### src/rtl/jfpjc_pkg.sv
// Shared types and constants for the jfpjc output path.
// The framer state encoding lives here so other blocks can decode busy/phase.
package jfpjc_pkg;

   typedef enum logic [2:0] {
      StIdle,
      StHeader,
      StData,
      StEoiFf,
      StEoiD9
   } framer_state_e;

   localparam logic [7:0] JPEG_EOI_HI = 8'hFF;
   localparam logic [7:0] JPEG_EOI_LO = 8'hD9;

   localparam int unsigned HEADER_LEN_DEFAULT = 328;

   // Compressor bytes are only buffered while a frame body can still grow.
   function automatic logic accepts_input(framer_state_e s);
      return (s == StHeader) || (s == StData);
   endfunction

endpackage

### src/rtl/jfpjc_byte_fifo.sv
// Synchronous byte FIFO with first-word-fall-through read data.
// A read and a write in the same cycle is legal even when full.
module jfpjc_byte_fifo #(
   parameter int unsigned DEPTH = 16,
   localparam int unsigned PTR_W = $clog2(DEPTH)
) (
   input  logic             i_clock,
   input  logic             i_nreset,
   input  logic             i_clear,
   input  logic             i_wr,
   input  logic [7:0]       i_wdata,
   input  logic             i_rd,
   output logic [7:0]       o_rdata,
   output logic             o_full,
   output logic             o_empty,
   output logic [PTR_W:0]   o_count
);

   logic [7:0]   r_mem [DEPTH];
   logic [PTR_W:0] r_wptr;
   logic [PTR_W:0] r_rptr;
   logic         w_do_rd;
   logic         w_do_wr;

   always_comb begin
      o_empty = (r_wptr == r_rptr);
      o_full  = (r_wptr[PTR_W] != r_rptr[PTR_W]) &&
                (r_wptr[PTR_W-1:0] == r_rptr[PTR_W-1:0]);
      o_count = r_wptr - r_rptr;
      o_rdata = r_mem[r_rptr[PTR_W-1:0]];
      w_do_rd = i_rd && !o_empty;
      w_do_wr = i_wr && (!o_full || w_do_rd);
   end

   always_ff @(posedge i_clock or negedge i_nreset) begin
      if (!i_nreset) begin
         r_wptr <= '0;
         r_rptr <= '0;
      end else if (i_clear) begin
         r_wptr <= '0;
         r_rptr <= '0;
      end else begin
         if (w_do_wr) r_wptr <= r_wptr + 1'b1;
         if (w_do_rd) r_rptr <= r_rptr + 1'b1;
      end
   end

   always_ff @(posedge i_clock) begin
      if (w_do_wr && !i_clear) r_mem[r_wptr[PTR_W-1:0]] <= i_wdata;
   end

endmodule

### src/rtl/jfpjc_output_framer.sv
// Wraps the jfpjc entropy-coded byte stream into a JPEG file: EBR header, FIFO'd body, FF D9.
// Output is a registered byte with a valid/ready handshake.
module jfpjc_output_framer
   import jfpjc_pkg::*;
#(
   parameter int unsigned HEADER_LEN    = HEADER_LEN_DEFAULT,
   parameter int unsigned HEADER_ADDR_W = 9,
   parameter int unsigned FIFO_DEPTH    = 16
) (
   input  logic                     i_clock,
   input  logic                     i_nreset,
   input  logic                     i_frame_start,
   input  logic                     i_frame_end,
   input  logic                     i_in_valid,
   input  logic [7:0]               i_in_data,
   output logic [HEADER_ADDR_W-1:0] o_header_ebr_raddr,
   output logic                     o_header_ebr_ren,
   output logic                     o_header_ebr_rclk,
   input  logic [7:0]               i_header_ebr_dout,
   output logic                     o_out_valid,
   output logic [7:0]               o_out_data,
   input  logic                     i_out_ready,
   output logic                     o_busy,
   output logic                     o_overflow
);

   localparam logic [HEADER_ADDR_W-1:0] HDR_END = HEADER_ADDR_W'(HEADER_LEN);
   localparam int unsigned CNT_W = $clog2(FIFO_DEPTH) + 1;

   framer_state_e            r_state;
   logic [HEADER_ADDR_W-1:0] r_raddr;    // next header address to fetch
   logic [HEADER_ADDR_W-1:0] r_hdr_cnt;  // header bytes moved into the output register
   logic                     r_hdr_dv;   // EBR output holds a fetched, not yet forwarded byte
   logic                     r_end_pend;
   logic                     r_overflow;
   logic                     r_out_valid;
   logic [7:0]               r_out_data;

   logic             w_out_free;
   logic             w_hdr_done;
   logic             w_tail;
   logic             w_ren;
   logic             w_load_hdr;
   logic             w_load_fifo;
   logic             w_start_eoi;
   logic             w_wr;
   logic             w_rd;
   logic             w_drop;
   logic             w_clear;
   logic             w_fifo_full;
   logic             w_fifo_empty;
   logic [7:0]       w_fifo_rdata;
   logic [CNT_W-1:0] w_fifo_count;

   always_comb begin
      w_out_free  = !r_out_valid || i_out_ready;
      w_hdr_done  = (r_hdr_cnt == HDR_END);
      // Body bytes may follow once the last header byte sits in (or left) the output register.
      w_tail      = (r_state == StData) || ((r_state == StHeader) && w_hdr_done);
      w_ren       = (r_state == StHeader) && (r_raddr != HDR_END) && (!r_hdr_dv || w_out_free);
      w_load_hdr  = (r_state == StHeader) && r_hdr_dv && w_out_free;
      w_wr        = i_in_valid && accepts_input(r_state);
      w_load_fifo = w_tail && w_out_free && !w_fifo_empty;
      w_start_eoi = w_tail && w_out_free && r_end_pend && (w_fifo_count == '0) && !w_wr;
      w_rd        = w_load_fifo;
      w_drop      = (w_wr && w_fifo_full && !w_rd) ||
                    (i_in_valid && ((r_state == StEoiFf) || (r_state == StEoiD9)));
      w_clear     = (r_state == StIdle) && i_frame_start;
   end

   jfpjc_byte_fifo #(
      .DEPTH (FIFO_DEPTH)
   ) u_fifo (
      .i_clock  (i_clock),
      .i_nreset (i_nreset),
      .i_clear  (w_clear),
      .i_wr     (w_wr),
      .i_wdata  (i_in_data),
      .i_rd     (w_rd),
      .o_rdata  (w_fifo_rdata),
      .o_full   (w_fifo_full),
      .o_empty  (w_fifo_empty),
      .o_count  (w_fifo_count)
   );

   always_ff @(posedge i_clock or negedge i_nreset) begin
      if (!i_nreset) begin
         r_state     <= StIdle;
         r_raddr     <= '0;
         r_hdr_cnt   <= '0;
         r_hdr_dv    <= 1'b0;
         r_end_pend  <= 1'b0;
         r_overflow  <= 1'b0;
         r_out_valid <= 1'b0;
         r_out_data  <= '0;
      end else begin
         if (w_drop) r_overflow <= 1'b1;

         case (r_state)
            StIdle: begin
               if (i_frame_start) begin
                  r_state    <= StHeader;
                  r_raddr    <= '0;
                  r_hdr_cnt  <= '0;
                  r_hdr_dv   <= 1'b0;
                  r_end_pend <= 1'b0;
                  r_overflow <= 1'b0;
               end
            end

            StHeader: begin
               if (i_frame_end) r_end_pend <= 1'b1;
               if (w_ren) begin
                  r_raddr  <= r_raddr + 1'b1;
                  r_hdr_dv <= 1'b1;
               end else if (w_load_hdr) begin
                  r_hdr_dv <= 1'b0;
               end

               if (w_load_hdr) begin
                  r_out_data  <= i_header_ebr_dout;
                  r_out_valid <= 1'b1;
                  r_hdr_cnt   <= r_hdr_cnt + 1'b1;
               end else if (w_load_fifo) begin
                  r_out_data  <= w_fifo_rdata;
                  r_out_valid <= 1'b1;
                  r_state     <= StData;
               end else if (w_start_eoi) begin
                  r_out_data  <= JPEG_EOI_HI;
                  r_out_valid <= 1'b1;
                  r_state     <= StEoiFf;
               end else if (w_tail && w_out_free) begin
                  r_out_valid <= 1'b0;
                  r_state     <= StData;
               end else if (i_out_ready) begin
                  r_out_valid <= 1'b0;
               end
            end

            StData: begin
               if (i_frame_end) r_end_pend <= 1'b1;
               if (w_load_fifo) begin
                  r_out_data  <= w_fifo_rdata;
                  r_out_valid <= 1'b1;
               end else if (w_start_eoi) begin
                  r_out_data  <= JPEG_EOI_HI;
                  r_out_valid <= 1'b1;
                  r_state     <= StEoiFf;
               end else if (i_out_ready) begin
                  r_out_valid <= 1'b0;
               end
            end

            StEoiFf: begin
               if (i_out_ready) begin
                  r_out_data <= JPEG_EOI_LO;
                  r_state    <= StEoiD9;
               end
            end

            StEoiD9: begin
               if (i_out_ready) begin
                  r_out_valid <= 1'b0;
                  r_state     <= StIdle;
               end
            end

            default: r_state <= StIdle;
         endcase
      end
   end

   assign o_header_ebr_raddr = r_raddr;
   assign o_header_ebr_ren   = w_ren;
   assign o_header_ebr_rclk  = i_clock;
   assign o_out_valid        = r_out_valid;
   assign o_out_data         = r_out_data;
   assign o_busy             = (r_state != StIdle);
   assign o_overflow         = r_overflow;

   a_stall_stable: assert property (@(posedge i_clock) disable iff (!i_nreset)
      (r_out_valid && !i_out_ready) |=> (r_out_valid && $stable(r_out_data)));

   a_hdr_bound: assert property (@(posedge i_clock) disable iff (!i_nreset)
      (r_hdr_cnt <= HDR_END) && (r_raddr <= HDR_END));

   a_ren_in_range: assert property (@(posedge i_clock) disable iff (!i_nreset)
      w_ren |-> (r_raddr < HDR_END));

endmodule

### config.mk
export PLATFORM = asap7
export DESIGN_NAME = jfpjc_output_framer
export DESIGN_NICKNAME = d
export VERILOG_FILES = /design/src/rtl/jfpjc_pkg.sv /design/src/rtl/jfpjc_byte_fifo.sv /design/src/rtl/jfpjc_output_framer.sv
export SDC_FILE = /design/constraint.sdc
export NUM_CORES = 1
export LEC_CHECK = 0
export ABC_AREA = 0
export ABC_CLOCK_PERIOD_IN_PS = 280
export BUFFER_PORTS_ARGS = -buffer_cell BUFx2_ASAP7_75t_R
export CORE_MARGIN = 1
export CORE_UTILIZATION = 45
export CORNER = BC
export DETAILED_ROUTE_END_ITERATION = 8
export HOLD_SLACK_MARGIN = 15.0
export PLACE_DENSITY_LB_ADDON = 0.1
export SYNTH_ARGS = -nofsm -noshare
export SYNTH_HDL_FRONTEND = slang
export SYNTH_SLANG_ARGS = --single-unit
export TNS_END_PERCENT = 30
### constraint.sdc
# times in ps, capacitances in fF
create_clock -name i_clock -period 280 [get_ports i_clock]
set_input_delay 28 -clock i_clock [delete_from_list [all_inputs] [get_ports i_clock]]
set_output_delay 28 -clock i_clock [all_outputs]
set_load 10 [all_outputs]
; ---- Word-level counts from Yosys, hierarchy flattened
; Memory sizes are Yosys's and may differ from the RTL's.
; Cells that the tools add are included.
[op_classes]
n_mul = 0
magnitude_cmp = 0
n_addsub = 5
n_bitwise = 0
eq_ne = 20
mux = 43
n_reduce_logical = 49
div_mod_pow = 0
shift = 0
[op_table]
columns = operator, n
row1 = one-hot mux 9 bit (2 select lines), 2
row2 = two-way mux 8 bit, 4
row3 = two-way mux 3 bit, 9
row4 = two-way mux 9 bit, 3
row5 = one-hot mux 8 bit (3 select lines), 1
row6 = two-way mux 5 bit, 4
row7 = logical AND 1 bit, 19
row8 = adder 9 x 1 -> 9 bit (second input constant), 2
row9 = two-way mux 1 bit, 16
row10 = != test 2 bit (second input constant), 8
row11 = one-hot mux 3 bit (5 select lines), 1
row12 = AND reduction 3 bit, 4
row13 = adder 5 x 1 -> 5 bit (second input constant), 2
row14 = equality test 9 bit (second input constant), 1
row15 = != test 9 bit (second input constant), 1
row16 = nonzero test 3 bit, 3
row17 = nonzero test 2 bit, 4
row18 = zero test 1 bit, 7
row19 = logical OR 1 bit, 7
row20 = AND reduction 7 bit, 1
row21 = equality test 3 x 2 -> 1 bit (second input constant), 2
row22 = equality test 5 bit, 1
row23 = zero test 5 bit, 1
row24 = subtractor 5 bit, 1
row25 = other kinds (12), 13
[word_totals]
n_memories = 1
out_inout_bits = 22
word_cells = 128
inputBits = 22
rom_bits = 0
regBits = 43
latch_bits = 0
ram_bits = 128
[memory_table]
columns = name, words, width, rd, rd_clocked_by_memory_dff, write_ports, line_no
row1 = u_fifo.r_mem, 16, 8, 1, 0, 1, jfpjc_byte_fifo.sv:19  ; logic [7:0] r_mem [DEPTH];

; ---- Logic depth before layout (Yosys ltp)
; Gate-level depths: netlist of run 1.
[logic_depth]
word_depth = 11
mapped_depth = 11
ltp_nobuf = 10

; ---- Cells and area by module
; Synthesis of run 1 repeated with hierarchy kept, for this count alone.
[hier_totals]
hier_cells = 992
area_unflattened_um2 = 132.022
[by_module_without_submodules]
columns = mod, area_each_um2, cells_per_inst, n_inst, seq_area_each_um2
row1 = jfpjc_byte_fifo, 102.352, 770, 1, 41.116
row2 = jfpjc_output_framer, 29.670, 222, 1, 12.510

==> impl_results.md, run 1 <==
* Register area share after synthesis at 0.414
* Status: finished, final reports clean
* Top cells by area, synth: DFFHQNx1 29%, DFFASRHQNx1 13%, OA21x2 11%
* Fill cells at 1502
* Worst setup SP type: register
* GP Congestion at 0.557
* Share of the synthesized area in the top cell type at 0.288
* Root Driver: BUFx4
* I/O pin count at 44
* Clk buf depth at 2
* Number of synthesized register bits at 171
* Vias in the first global route at 7939
* FMAX at 3650 MHz
* Unrepaired setup endpoints after global routing: yes
* Critical setup path kind: register to register
* Initial DRC count at 225
* Worst-path clk slew at 13 ps
* Worst Hold Class: input port to async pin
* Slew Limit Fails at 0
* CTS tree: done
* Core Area at 283 µm²
* Worst Setup End Kind: register
* Die width at 19.0 µm
* Synthesized area per cell at 0.136 µm²
* Max-cap violation count at 0
* Worst EP required at 329 ps
* Total Routing Usage GR at 0.0945
* Ant diodes at 0
* Period utilization at 0.978
* Minimum clock period at 274 ps
* Layout cell share with drive strength beyond 1 at 0.419
* Post-Syn Area at 130 µm²
* Via count at 8884
* Post-synthesis cell count at 952
* Clock Latency Late Sink at 66 ps
* Max-slew headroom at 0.500
* Row Count at 62
* Top cell type by total area after synthesis: DFFHQNx1
* M2 wire length at 1210 µm
* Crit path from: u_fifo.r_rptr[0]
* Pwr Density at 38200 mW/mm²
* Vias/cell at 7.31
* WHS at 18.0 ps
* GR Overflow Total at 0
* Worst r2r src: u_fifo.r_rptr[0]
* Lkg Pwr at 92.5 nW
* Crit path cell chain: INVx1 > BUFx3 > AND2x2 > OA211x2 > OR4x1 > AND3x1 > AOI211x1 > AO221x1 > BUFx2
* Design Power at 5.57 mW
* Synth warn at 1
* Final WL at 2760 µm
* Total iterations of the first detailed-routing run at 4
* Routed M3 length at 1330 µm
* Port Buffers at 43
* Max stage delay on crit path at 54 ps
* Largest net degree at the start of global routing at 48
* Routed length on M4 at 156 µm
* CP max stage cell: DFFASRHQNx1
* P&R area growth vs syn at 12.6%
* Hpwl dp at 1820 µm
* Initial Utilization at 0.458
* Num CTS Buffers at 17
* Htree depth at 4
* # setup viols final at 0
* DRC at 0
* DIE AREA at 360 µm²
* Max IR drop VDD at 0.00996 V
* First-pass GRT wire length at 4300 µm
* Worst-Margin Slew at 160 ps
* WL/cell at 2.27 µm
* Final ANT Viol Nets at 0
* Final core occ at 0.516
* Crit Path Max Fanout at 36
* Final Hold Viols at 0
* Arrival time of the worst setup path at 323 ps
* Final #Nets at 1101
* Distinct cells, synth at 41
* Clk_skew at 6.04 ps
* Die height at 19.0 µm
[metrics by stage]
| stage | instance area (µm²) | setup TNS, ps | instances | setup slack (ps) |
|---|---|---|---|---|
| global route | 146 | -5.16 | 1215 | -2.65 |
| floorplan | 131 | 0 | 994 | 7.38 |
| finish | 146 | 0 | 1215 | 6.15 |
| detailed placement | 135 | 0 | 1131 | 13.1 |
| global placement | 135 | 0 | 1131 | 11.5 |
| CTS | 146 | 0 | 1213 | 2.72 |
[Yosys cell counts, drive strengths merged]
master	count
OA21	143
XOR2	9
DFFHQN	128
OR4	20
AND5	3
NOR2	9
OA211	33
OA22	1
AND4	2
AND2	65
OAI21	23
OR5	11
OR3	19
AO21	75
AO211	2
AO32	2
AND3	24
AO31	1
FA	1
NOR3	1
DFFASRHQN	43
NAND3	2
XNOR2	7
AOI21	2
AO22	7
NAND2	153
AOI211	5
AOI22	11
OR2	15
BUF	77
TIEHI	1
INV	51
AO221	6
[path summary, 6_finish.rpt]
kind / end / slack, ps / depth (start not counted)
setup / recovery: o_out_data[1] / 6 / 9
hold / removal: o_header_ebr_raddr[3] / 18 / 4
setup reg to reg: o_out_data[1] / 6 / 9
hold reg to reg: u_fifo.r_mem[9][6] / 45 / 2
max in group asynchronous: o_out_data[4] / 218 / 4
min in group i_clock: o_out_data[1] / 19 / 5
[placed cells by master, fill, tap and decap left out, types with 20 or more instances in the layout]
cell and count:
NAND2x1 153, OA21x2 143, DFFHQNx1 128, AO21x1 75
BUFx3 31, BUFx2 93, OR4x1 20, OAI21x1 23
OA211x2 33, TIEHIx1 43, DFFASRHQNx1 43, AND2x2 65
INVx1 49, AND3x1 24
[flip-flops by register name, indices dropped and copies added, names as in the netlist]
register,flops
u_fifo.r_mem,128
o_header_ebr_raddr,9
r_hdr_cnt,9
o_out_data,8
u_fifo.r_rptr,5
u_fifo.r_wptr,5
r_state,3
o_out_valid,1
o_overflow,1
r_end_pend,1
r_hdr_dv,1
[power breakdown]
| part | internal [mW] | total (mW) | switching [mW] | leakage (nW) |
|---|---|---|---|---|
| clock network | 0.527 | 0.953 | 0.426 | 5.61 |
| registers | 1.60 | 1.89 | 0.288 | 22.1 |
| logic | 1.42 | 2.73 | 1.31 | 64.7 |
| total | 3.54 | 5.57 | 2.03 | 92.5 |
[logic make-up after synthesis]
group           after synthesis  synth area share
flops                       171             0.414
compound gates              311             0.257
other cells                   1          0.000337
xor+xnor                     16            0.0198
fa+ha+maj                     1           0.00157
buf+inv                     128            0.0782
simple gates                324             0.230
[layout make-up]
type | count | area [µm²] | share of cell area
Clock inverter | 10 | 1.69 | 0.0116
Tap cell | 124 | 3.62 | 0.0248
Clock buffer | 23 | 4.94 | 0.0339
Multi-Input combinational cell | 652 | 65.8 | 0.451
Tie cell | 43 | 1.88 | 0.0129
Timing Repair Buffer | 141 | 12.1 | 0.0827
Sequential cell | 171 | 53.6 | 0.368
Inverter | 51 | 2.27 | 0.0156
[worst max-delay path, delay by kind of cell, from the launching register on]
family                 cells  cell delay, ps
and+or+nand+nor            3              78
DFF                        1              54
buffers and inverters      3              63
AOI/OAI and AO/OA          3              56
[layer usage]
layer,vias up,GRT usage,part of all wire
M1,3462,-,-
M2,5044,0.229,0.44
M3,340,0.187,0.48
M4,38,0.0208,0.057
M5,0,0.0235,0.024
M6,0,0,0
M7,-,0,0
[repair_timing]
item | 4_1_cts | 5_1_grt
endpoints found under the hold margin | 193 | 1
gates cloned | 0 | 0
hold buffers | 49 | 1
setup buffers | 1 | 1
setup endpoints to repair | 1 | 7
pin swaps | 0 | 1
resized for setup | 0 | 6
Note: power is estimated with default switching activity, not from simulation.
==> run 2, diff against run 1 <==
CORE_UTILIZATION = 50   (was 45)
==> run 2 against run 1 <==
  * Sequential share of layout area is 0.33 points higher
  * Clock skew shrank 0.24 ps
  * Via count shrank 1.4%
  * Critical path depth fell by 2
  * Die area down 9.0%
  * Register-to-register slack worse by 6 ps
  * Sequential power hardly changed
  * Critical endpoint unchanged
==> impl_results.md, run 2 (same netlist as run 1, synthesis figures left out) <==
* Status: finished, final reports clean (unchanged)
* Initial DRC count at 189 (was 225)
* Clk buf depth at 2 (unchanged)
* Worst Hold Class: input port to async pin (unchanged)
* WHS at 15.2 ps (was 18.0 ps)
* Setup_tns at 0 ps (unchanged)
* Worst-Margin Slew at 163 ps (was 160 ps)
* Die width at 18.1 µm (was 19.0 µm)
* R2R setup slack at 0.2 ps (was 6 ps)
* Worst setup SP type: register (unchanged)
* Row Count at 59 (was 62)
* Clk_skew at 5.80 ps (was 6.04 ps)
* Routed M3 length at 1320 µm (was 1330 µm)
* Htree depth at 4 (unchanged)
* FMAX at 3570 MHz (was 3650 MHz)
* First-pass GRT wire length at 4140 µm (was 4300 µm)
* Worst Setup End Kind: register (unchanged)
* Root Driver: BUFx4 (unchanged)
* Ant diodes at 0 (unchanged)
* GR Overflow Total at 0 (unchanged)
* M2 wire length at 1120 µm (was 1210 µm)
* Vias in the first global route at 8073 (was 7939)
* Crit path cell chain: BUFx3 > AND2x2 > OA211x2 > OR4x1 > AND3x1 > AOI211x1 > AO221x1 (was INVx1 > BUFx3 > AND2x2 > OA211x2 > OR4x1 > AND3x1 > AOI211x1 > AO221x1 > BUFx2)
* Most frequent cells in the layout: 153 x NAND2x1, 143 x OA21x2, 128 x DFFHQNx1 (unchanged)
* GP Congestion at 0.581 (was 0.557)
* Final WL at 2640 µm (was 2760 µm)
* Minimum clock period at 280 ps (was 274 ps)
* DIE AREA at 328 µm² (was 360 µm²)
* WL/cell at 2.19 µm (was 2.27 µm)
* Most common cell after layout, fill and taps aside: NAND2x1 (unchanged)
* Max stage delay on crit path at 48 ps (was 54 ps)
* I/O pin count at 44 (unchanged)
* Reg2Reg Depth at 7 (was 9)
* Final ANT Viol Nets at 0 (unchanged)
* P&R area growth vs syn at 11.6% (was 12.6%)
* Arrival time of the worst setup path at 327 ps (was 323 ps)
* Final #Nets at 1096 (was 1101)
* Worst EP required at 327 ps (was 329 ps)
* Critical setup path kind: register to register (unchanged)
* Num CTS Buffers at 17 (unchanged)
* Initial Utilization at 0.507 (was 0.458)
* Worst-path clk slew at 18 ps (was 13 ps)
* Fill cells at 1364 (was 1502)
* Crit Path Max Fanout at 49 (was 36)
* Number of flip-flops in the largest register at 128 (unchanged)
* DRC at 0 (unchanged)
* Die height at 18.1 µm (was 19.0 µm)
* Largest net degree at the start of global routing at 51 (was 48)
* Worst r2r src: u_fifo.r_rptr[1] (was u_fifo.r_rptr[0])
* Layout cell share with drive strength beyond 1 at 0.417 (was 0.419)
* Hpwl dp at 1750 µm (was 1820 µm)
* Period utilization at 0.999 (was 0.978)
* Total Routing Usage GR at 0.0995 (was 0.0945)
* Routed length on M4 at 166 µm (was 156 µm)
* CTS tree: done (unchanged)
* Max IR drop VDD at 0.0171 V (was 0.00996 V)
* Core Area at 255 µm² (was 283 µm²)
* Slew Limit Fails at 0 (unchanged)
* Unrepaired setup endpoints after global routing: no (was yes)
* Area taken by flip-flops and latches at 53.6 µm² (unchanged)
* # setup viols final at 0 (unchanged)
* Final Hold Viols at 0 (unchanged)
* Pwr Density at 37500 mW/mm² (was 38200 mW/mm²)
* Area of the multi-input gates at 65.9 µm² (was 65.8 µm²)
* R2R Path End: o_out_data[1] (unchanged)
* Total iterations of the first detailed-routing run at 4 (unchanged)
* Max-slew headroom at 0.490 (was 0.500)
* Vias/cell at 7.27 (was 7.31)
* Lkg Pwr at 90.6 nW (was 92.5 nW)
* Max layer used: M5 (unchanged)
* CP max stage cell: DFFASRHQNx1 (unchanged)
* Port Buffers at 43 (unchanged)
* Via count at 8759 (was 8884)
* Clock Latency Late Sink at 64 ps (was 66 ps)
* Max-cap violation count at 0 (unchanged)
==> run 2: timing repair <==
action	in CTS	in global routing
endpoints found under the setup margin	1	31
hold endpoints to repair	193	0
gates cloned	0	0
pin swaps	0	0
resized for setup	1	1
setup buffers	0	3
hold buffers	47	0
==> run 2: layout make-up <==
class,instances,share of cell area
multi-input cells,652,0.455
flip-flops and latches,171,0.371
repair buffers,136,0.0777
clock buffers,20,0.0262
well taps,118,0.0238
clock inverters,13,0.0172
inverters,51,0.0157
tie cells,43,0.0130
==> run 2: worst max-delay path: cells and delay by family, from the launching register on <==
kind / cells / cell delay [ps]
simple gates: 3 / 90
compound gates: 3 / 56
buf+inv: 1 / 34
flops: 1 / 48
==> run 2: power by group <==
part	leakage [nW]	internal (mW)	switching (mW)	total [mW]
sequential	22.1	1.60	0.285	1.88
clock	4.79	0.416	0.439	0.855
combinational	63.7	1.39	1.29	2.68
==> run 2: metal layers <==
layer,vias up,GRT usage
M7,-,0
M6,0,0
M5,0,0.0188
M4,42,0.0206
M3,313,0.205
M2,4952,0.239
M1,3452,-
==> run 2: worst max-delay path by stage <==
stage | from | endpoint | slack, ps | cells past startpoint
6_report | u_fifo.r_rptr[1] | o_out_data[1] | 0.2 | 7
5_1_grt | u_fifo.r_rptr[1] | o_out_data[1] | 2 | 7
4_1_cts | u_fifo.r_rptr[1] | o_out_data[1] | 4 | 7
3_5_place_dp | u_fifo.r_rptr[1] | o_out_data[2] | 7 | 7
3_3_place_gp | u_fifo.r_rptr[1] | o_out_data[1] | 8 | 7
2_1_floorplan | u_fifo.r_rptr[0] | o_out_data[0] | 7 | 11
==> run 2: per-stage QoR <==
| stage | cell area, µm² | setup WS, ps | cells | util | power [mW] |
|---|---|---|---|---|---|
| global route | 145 | 2.04 | 1204 | 0.566 | 5.59 |
| floorplan | 131 | 7.38 | 994 | - | 4.30 |
| CTS | 144 | 3.60 | 1201 | 0.565 | 5.41 |
| detailed placement | 135 | 6.93 | 1122 | 0.527 | 4.58 |
| finish | 145 | 0.201 | 1204 | 0.566 | 5.42 |
| global placement | 135 | 8.04 | 1122 | 0.527 | 4.58 |
==> run 3, diff against run 2 <==
SYNTH_HIERARCHICAL = 1   (was not set)
SYNTH_MINIMUM_KEEP_SIZE = 0   (was not set)
==> run 3 against run 2 <==
  * The flow now finishes with violations (negative setup slack)
  * Fmax is 4.7% lower
  * Clock power rose by 7.8%
  * Cell count grew 7.9%
  * Synthesized cell count increased by 4.2%
  * Highest routed layer unchanged
  * Total power fell by 5.9%
  * Routed wire length is 2.2% higher
  * Largest cell class unchanged
  * Hold slack better by 3.5 ps
==> impl_results.md, run 3 <==
* Failing checks: negative setup slack
* Max IR drop VDD at 0.0127 V (was 0.0171 V)
* Number of flip-flops in the largest register at 128 (unchanged)
* Crit path cell chain: INVx4 > BUFx3 > BUFx3 > BUFx3 > AND2x2 > OA211x2 > OR4x1 > OA21x2 > OR3x1 > AO32x2 (was BUFx3 > AND2x2 > OA211x2 > OR4x1 > AND3x1 > AOI211x1 > AO221x1)
* Via count at 9239 (was 8759)
* Post-Syn Area at 132 µm² (was 130 µm²)
* Area after DPL at 139 µm² (was 135 µm²)
* Minimum clock period at 294 ps (was 280 ps)
* Most frequent cells in the layout: 213 x NAND2x1, 142 x OA21x2, 128 x DFFHQNx1 (was 153 x NAND2x1, 143 x OA21x2, 128 x DFFHQNx1)
* I/O pin count at 44 (unchanged)
* Initial DRC count at 186 (was 189)
* Routed length on M4 at 193 µm (was 166 µm)
* Most used cell, CP: BUFx3
* Top cell type by total area after synthesis: DFFHQNx1 (unchanged)
* Max stage delay on crit path at 51 ps (was 48 ps)
* Final #Nets at 1193 (was 1096)
* Synth top cells by count: 213 x NAND2x1, 142 x OA21x2, 128 x DFFHQNx1 (was 153 x NAND2x1, 143 x OA21x2, 128 x DFFHQNx1)
* Distinct cells, synth at 43 (was 41)
* Worst-path clk slew at 15 ps (was 18 ps)
* Final core occ at 0.593 (was 0.566)
* Vias in the first global route at 7971 (was 8073)
* Worst Hold Class: input port to async pin (unchanged)
* Most frequent cell after synthesis: NAND2x1 (unchanged)
* M2 wire length at 1210 µm (was 1120 µm)
* Final Hold Viols at 0 (unchanged)
* WL/cell at 2.07 µm (was 2.19 µm)
* Vias/cell at 7.11 (was 7.27)
* Initial Utilization at 0.512 (was 0.507)
* Share of the synthesized area in the top cell type at 0.283 (was 0.288)
* Worst EP required at 338 ps (was 327 ps)
* Largest net degree at the start of global routing at 44 (was 51)
* Die height at 18.2 µm (was 18.1 µm)
* Post-synthesis cell count at 992 (was 952)
* Core Area at 258 µm² (was 255 µm²)
* Worst Setup End Kind: register (unchanged)
* Critical setup path kind: register to register (unchanged)
* Switch share at 0.390 (was 0.372)
* Async set-reset flop share out of synthesis at 0.251 (unchanged)
* FMAX at 3410 MHz (was 3570 MHz)
* Share of power burned in registers at 0.323 (was 0.347)
* # setup viols final at 9 (was 0)
* Clk buf depth at 2 (unchanged)
* Clk_skew at 5.17 ps (was 5.80 ps)
* Pwr Density at 33300 mW/mm² (was 37500 mW/mm²)
* Worst-Margin Slew at 161 ps (was 163 ps)
* Design Power at 5.10 mW (was 5.42 mW)
* Number of synthesized register bits at 171 (unchanged)
* Period utilization at 1.05 (was 0.999)
* Comb power frac at 0.496 (was 0.495)
* Final WL at 2700 µm (was 2640 µm)
* Dpl cells at 1189 (was 1122)
* Switching power at 1.99 mW (was 2.02 mW)
* DIE AREA at 333 µm² (was 328 µm²)
* First-pass GRT wire length at 4180 µm (was 4140 µm)
* GP Congestion at 0.561 (was 0.581)
* Final ANT Viol Nets at 0 (unchanged)
* Most common cell after layout, fill and taps aside: NAND2x1 (unchanged)
* Reg2Reg Depth at 10 (was 7)
* Synthesized area per cell at 0.133 µm² (was 0.136 µm²)
* Top cells by area, synth: DFFHQNx1 28%, NAND2x1 14%, DFFASRHQNx1 12% (was DFFHQNx1 29%, DFFASRHQNx1 13%, OA21x2 11%)
* GR Overflow Total at 0 (unchanged)
* Port Buffers at 43 (unchanged)
* Total Routing Usage GR at 0.0964 (was 0.0995)
* Slew Limit Fails at 0 (unchanged)
* CP max stage cell: DFFASRHQNx1 (unchanged)
* Clock Latency Late Sink at 65 ps (was 64 ps)
* Lkg Pwr at 101 nW (was 90.6 nW)
* Die width at 18.2 µm (was 18.1 µm)
* Routed M3 length at 1250 µm (was 1320 µm)
* Internal power at 3.11 mW (was 3.40 mW)
* Clock power share at 0.181 (was 0.158)
* Arrival time of the worst setup path at 351 ps (was 327 ps)
* Layout cell share with drive strength beyond 1 at 0.408 (was 0.417)
* Row Count at 59 (unchanged)
* Total iterations of the first detailed-routing run at 6 (was 4)
* Worst setup SP type: register (unchanged)
* Crit Path Max Fanout at 34 (was 49)
* Status: complete, but fails checks (was finished, final reports clean)
* Htree depth at 4 (unchanged)
* P&R area growth vs syn at 15.9% (was 11.6%)
* CTS tree: done (unchanged)
* Num CTS Buffers at 17 (unchanged)
* Synth warn at 33 (was 1)
* Finished Cell Area at 153 µm² (was 145 µm²)
* Max-slew headroom at 0.496 (was 0.490)
* Root Driver: BUFx4 (unchanged)
* PnR worst setup slack at -13.5 ps (was 0.201 ps)
* Register area share after synthesis at 0.406 (was 0.414)
* Final cell count without fillers at 1299 (was 1204)
* Ys flop type: DFFHQNx1 (unchanged)
* Max-cap violation count at 0 (unchanged)
* DRC at 0 (unchanged)
* Hpwl dp at 1760 µm (was 1750 µm)
* Unrepaired setup endpoints after global routing: yes (was no)
* Ant diodes at 0 (unchanged)
## run 3: cell types whose count changed after synthesis, moves of 14 or more
cell / previous run / this run
NAND2x1: 153 / 213
INVx1: 49 / 96
AND2x2: 65 / 24
AO21x1: 75 / 35
BUFx6f: 10 / 37
BUFx3: 23 / 3
OA211x2: 33 / 53
AOI21x1: 2 / 20
OAI21x1: 23 / 9
## run 3: per-layer routing
layer  vias up  track usage  share of wire
M3         423        0.181           0.46
M4          39       0.0167          0.072
M7           -            0              0
M1        3626            -              -
M6           0            0              0
M2        5151        0.255           0.45
M5           0       0.0200          0.016
## run 3: cells by family (layout without fill, tap and decap cells)
family                     after synthesis  after routing  synth area share
and+or+nand+nor                        343            343             0.237
AOI/OAI and AO/OA                      286            287             0.236
DFF                                    171            171             0.406
buffers and inverters                  171            318            0.0959
xor gates and xnor gates                16             16            0.0202
adders and majority gates                3              3           0.00464
other                                    2             43          0.000663
## run 3: layout make-up
cell class,count,area (µm²)
flip-flops and latches,171,53.6
repair buffers,187,16.1
well taps,118,3.44
multi-input cells,649,65.9
clock buffers,19,3.67
clock inverters,14,4.01
tie cells,43,1.88
inverters,98,4.37
fillers,1384,105
## run 3: what timing repair did
item / CTS / global route
resized for setup: 2 / 12
setup buffers: 1 / 4
hold buffers: 69 / 1
pin swaps: 4 / 7
hold endpoints to repair: 196 / 1
endpoints found under the setup margin: 58 / 135
cloned: 1 / 2
## run 3: worst paths after layout
check / slack, ps / start / to
setup / recovery: -14 / u_fifo/r_rptr[0] / o_out_data[2]
hold / removal: 19 / i_nreset / o_header_ebr_raddr[2]
setup reg to reg: -14 / u_fifo/r_rptr[0] / o_out_data[2]
hold reg to reg: 38 / r_hdr_cnt[8] / r_hdr_cnt[8]
max in group asynchronous: 217 / i_nreset / o_out_data[4]
min in group i_clock: 19 / i_out_ready / r_state[2]
## run 3: worst max-delay path, delay by kind of cell, from the launching register on
family	cells	cell delay (ps)
simple gates	3	86
flops	1	51
buf+inv	4	65
compound gates	3	76
## run 3: per-stage QoR
step / setup TNS [ps] / setup slack [ps] / hold slack, ps
after global routing: -189 / -23.3 / 17.4
after global placement: -501 / -21.5 / 38.3
after CTS: -359 / -13.5 / 15.8
after detailed placement: -659 / -24.3 / 38.0
final: -90.2 / -13.5 / 18.7
after floorplan: -6204 / -51.0 / 11.1
## run 3: power by group through the flow
stage / Sequential (mW) / Clock [mW] / Combinational (mW)
2_1_floorplan: 1.66 / 0.0264 / 2.11
3_3_place_gp: 1.68 / 0.0264 / 2.41
3_5_place_dp: 1.68 / 0.0264 / 2.42
4_1_cts: 1.65 / 0.931 / 2.50
5_1_grt: 1.66 / 0.961 / 2.63
6_report: 1.65 / 0.922 / 2.53
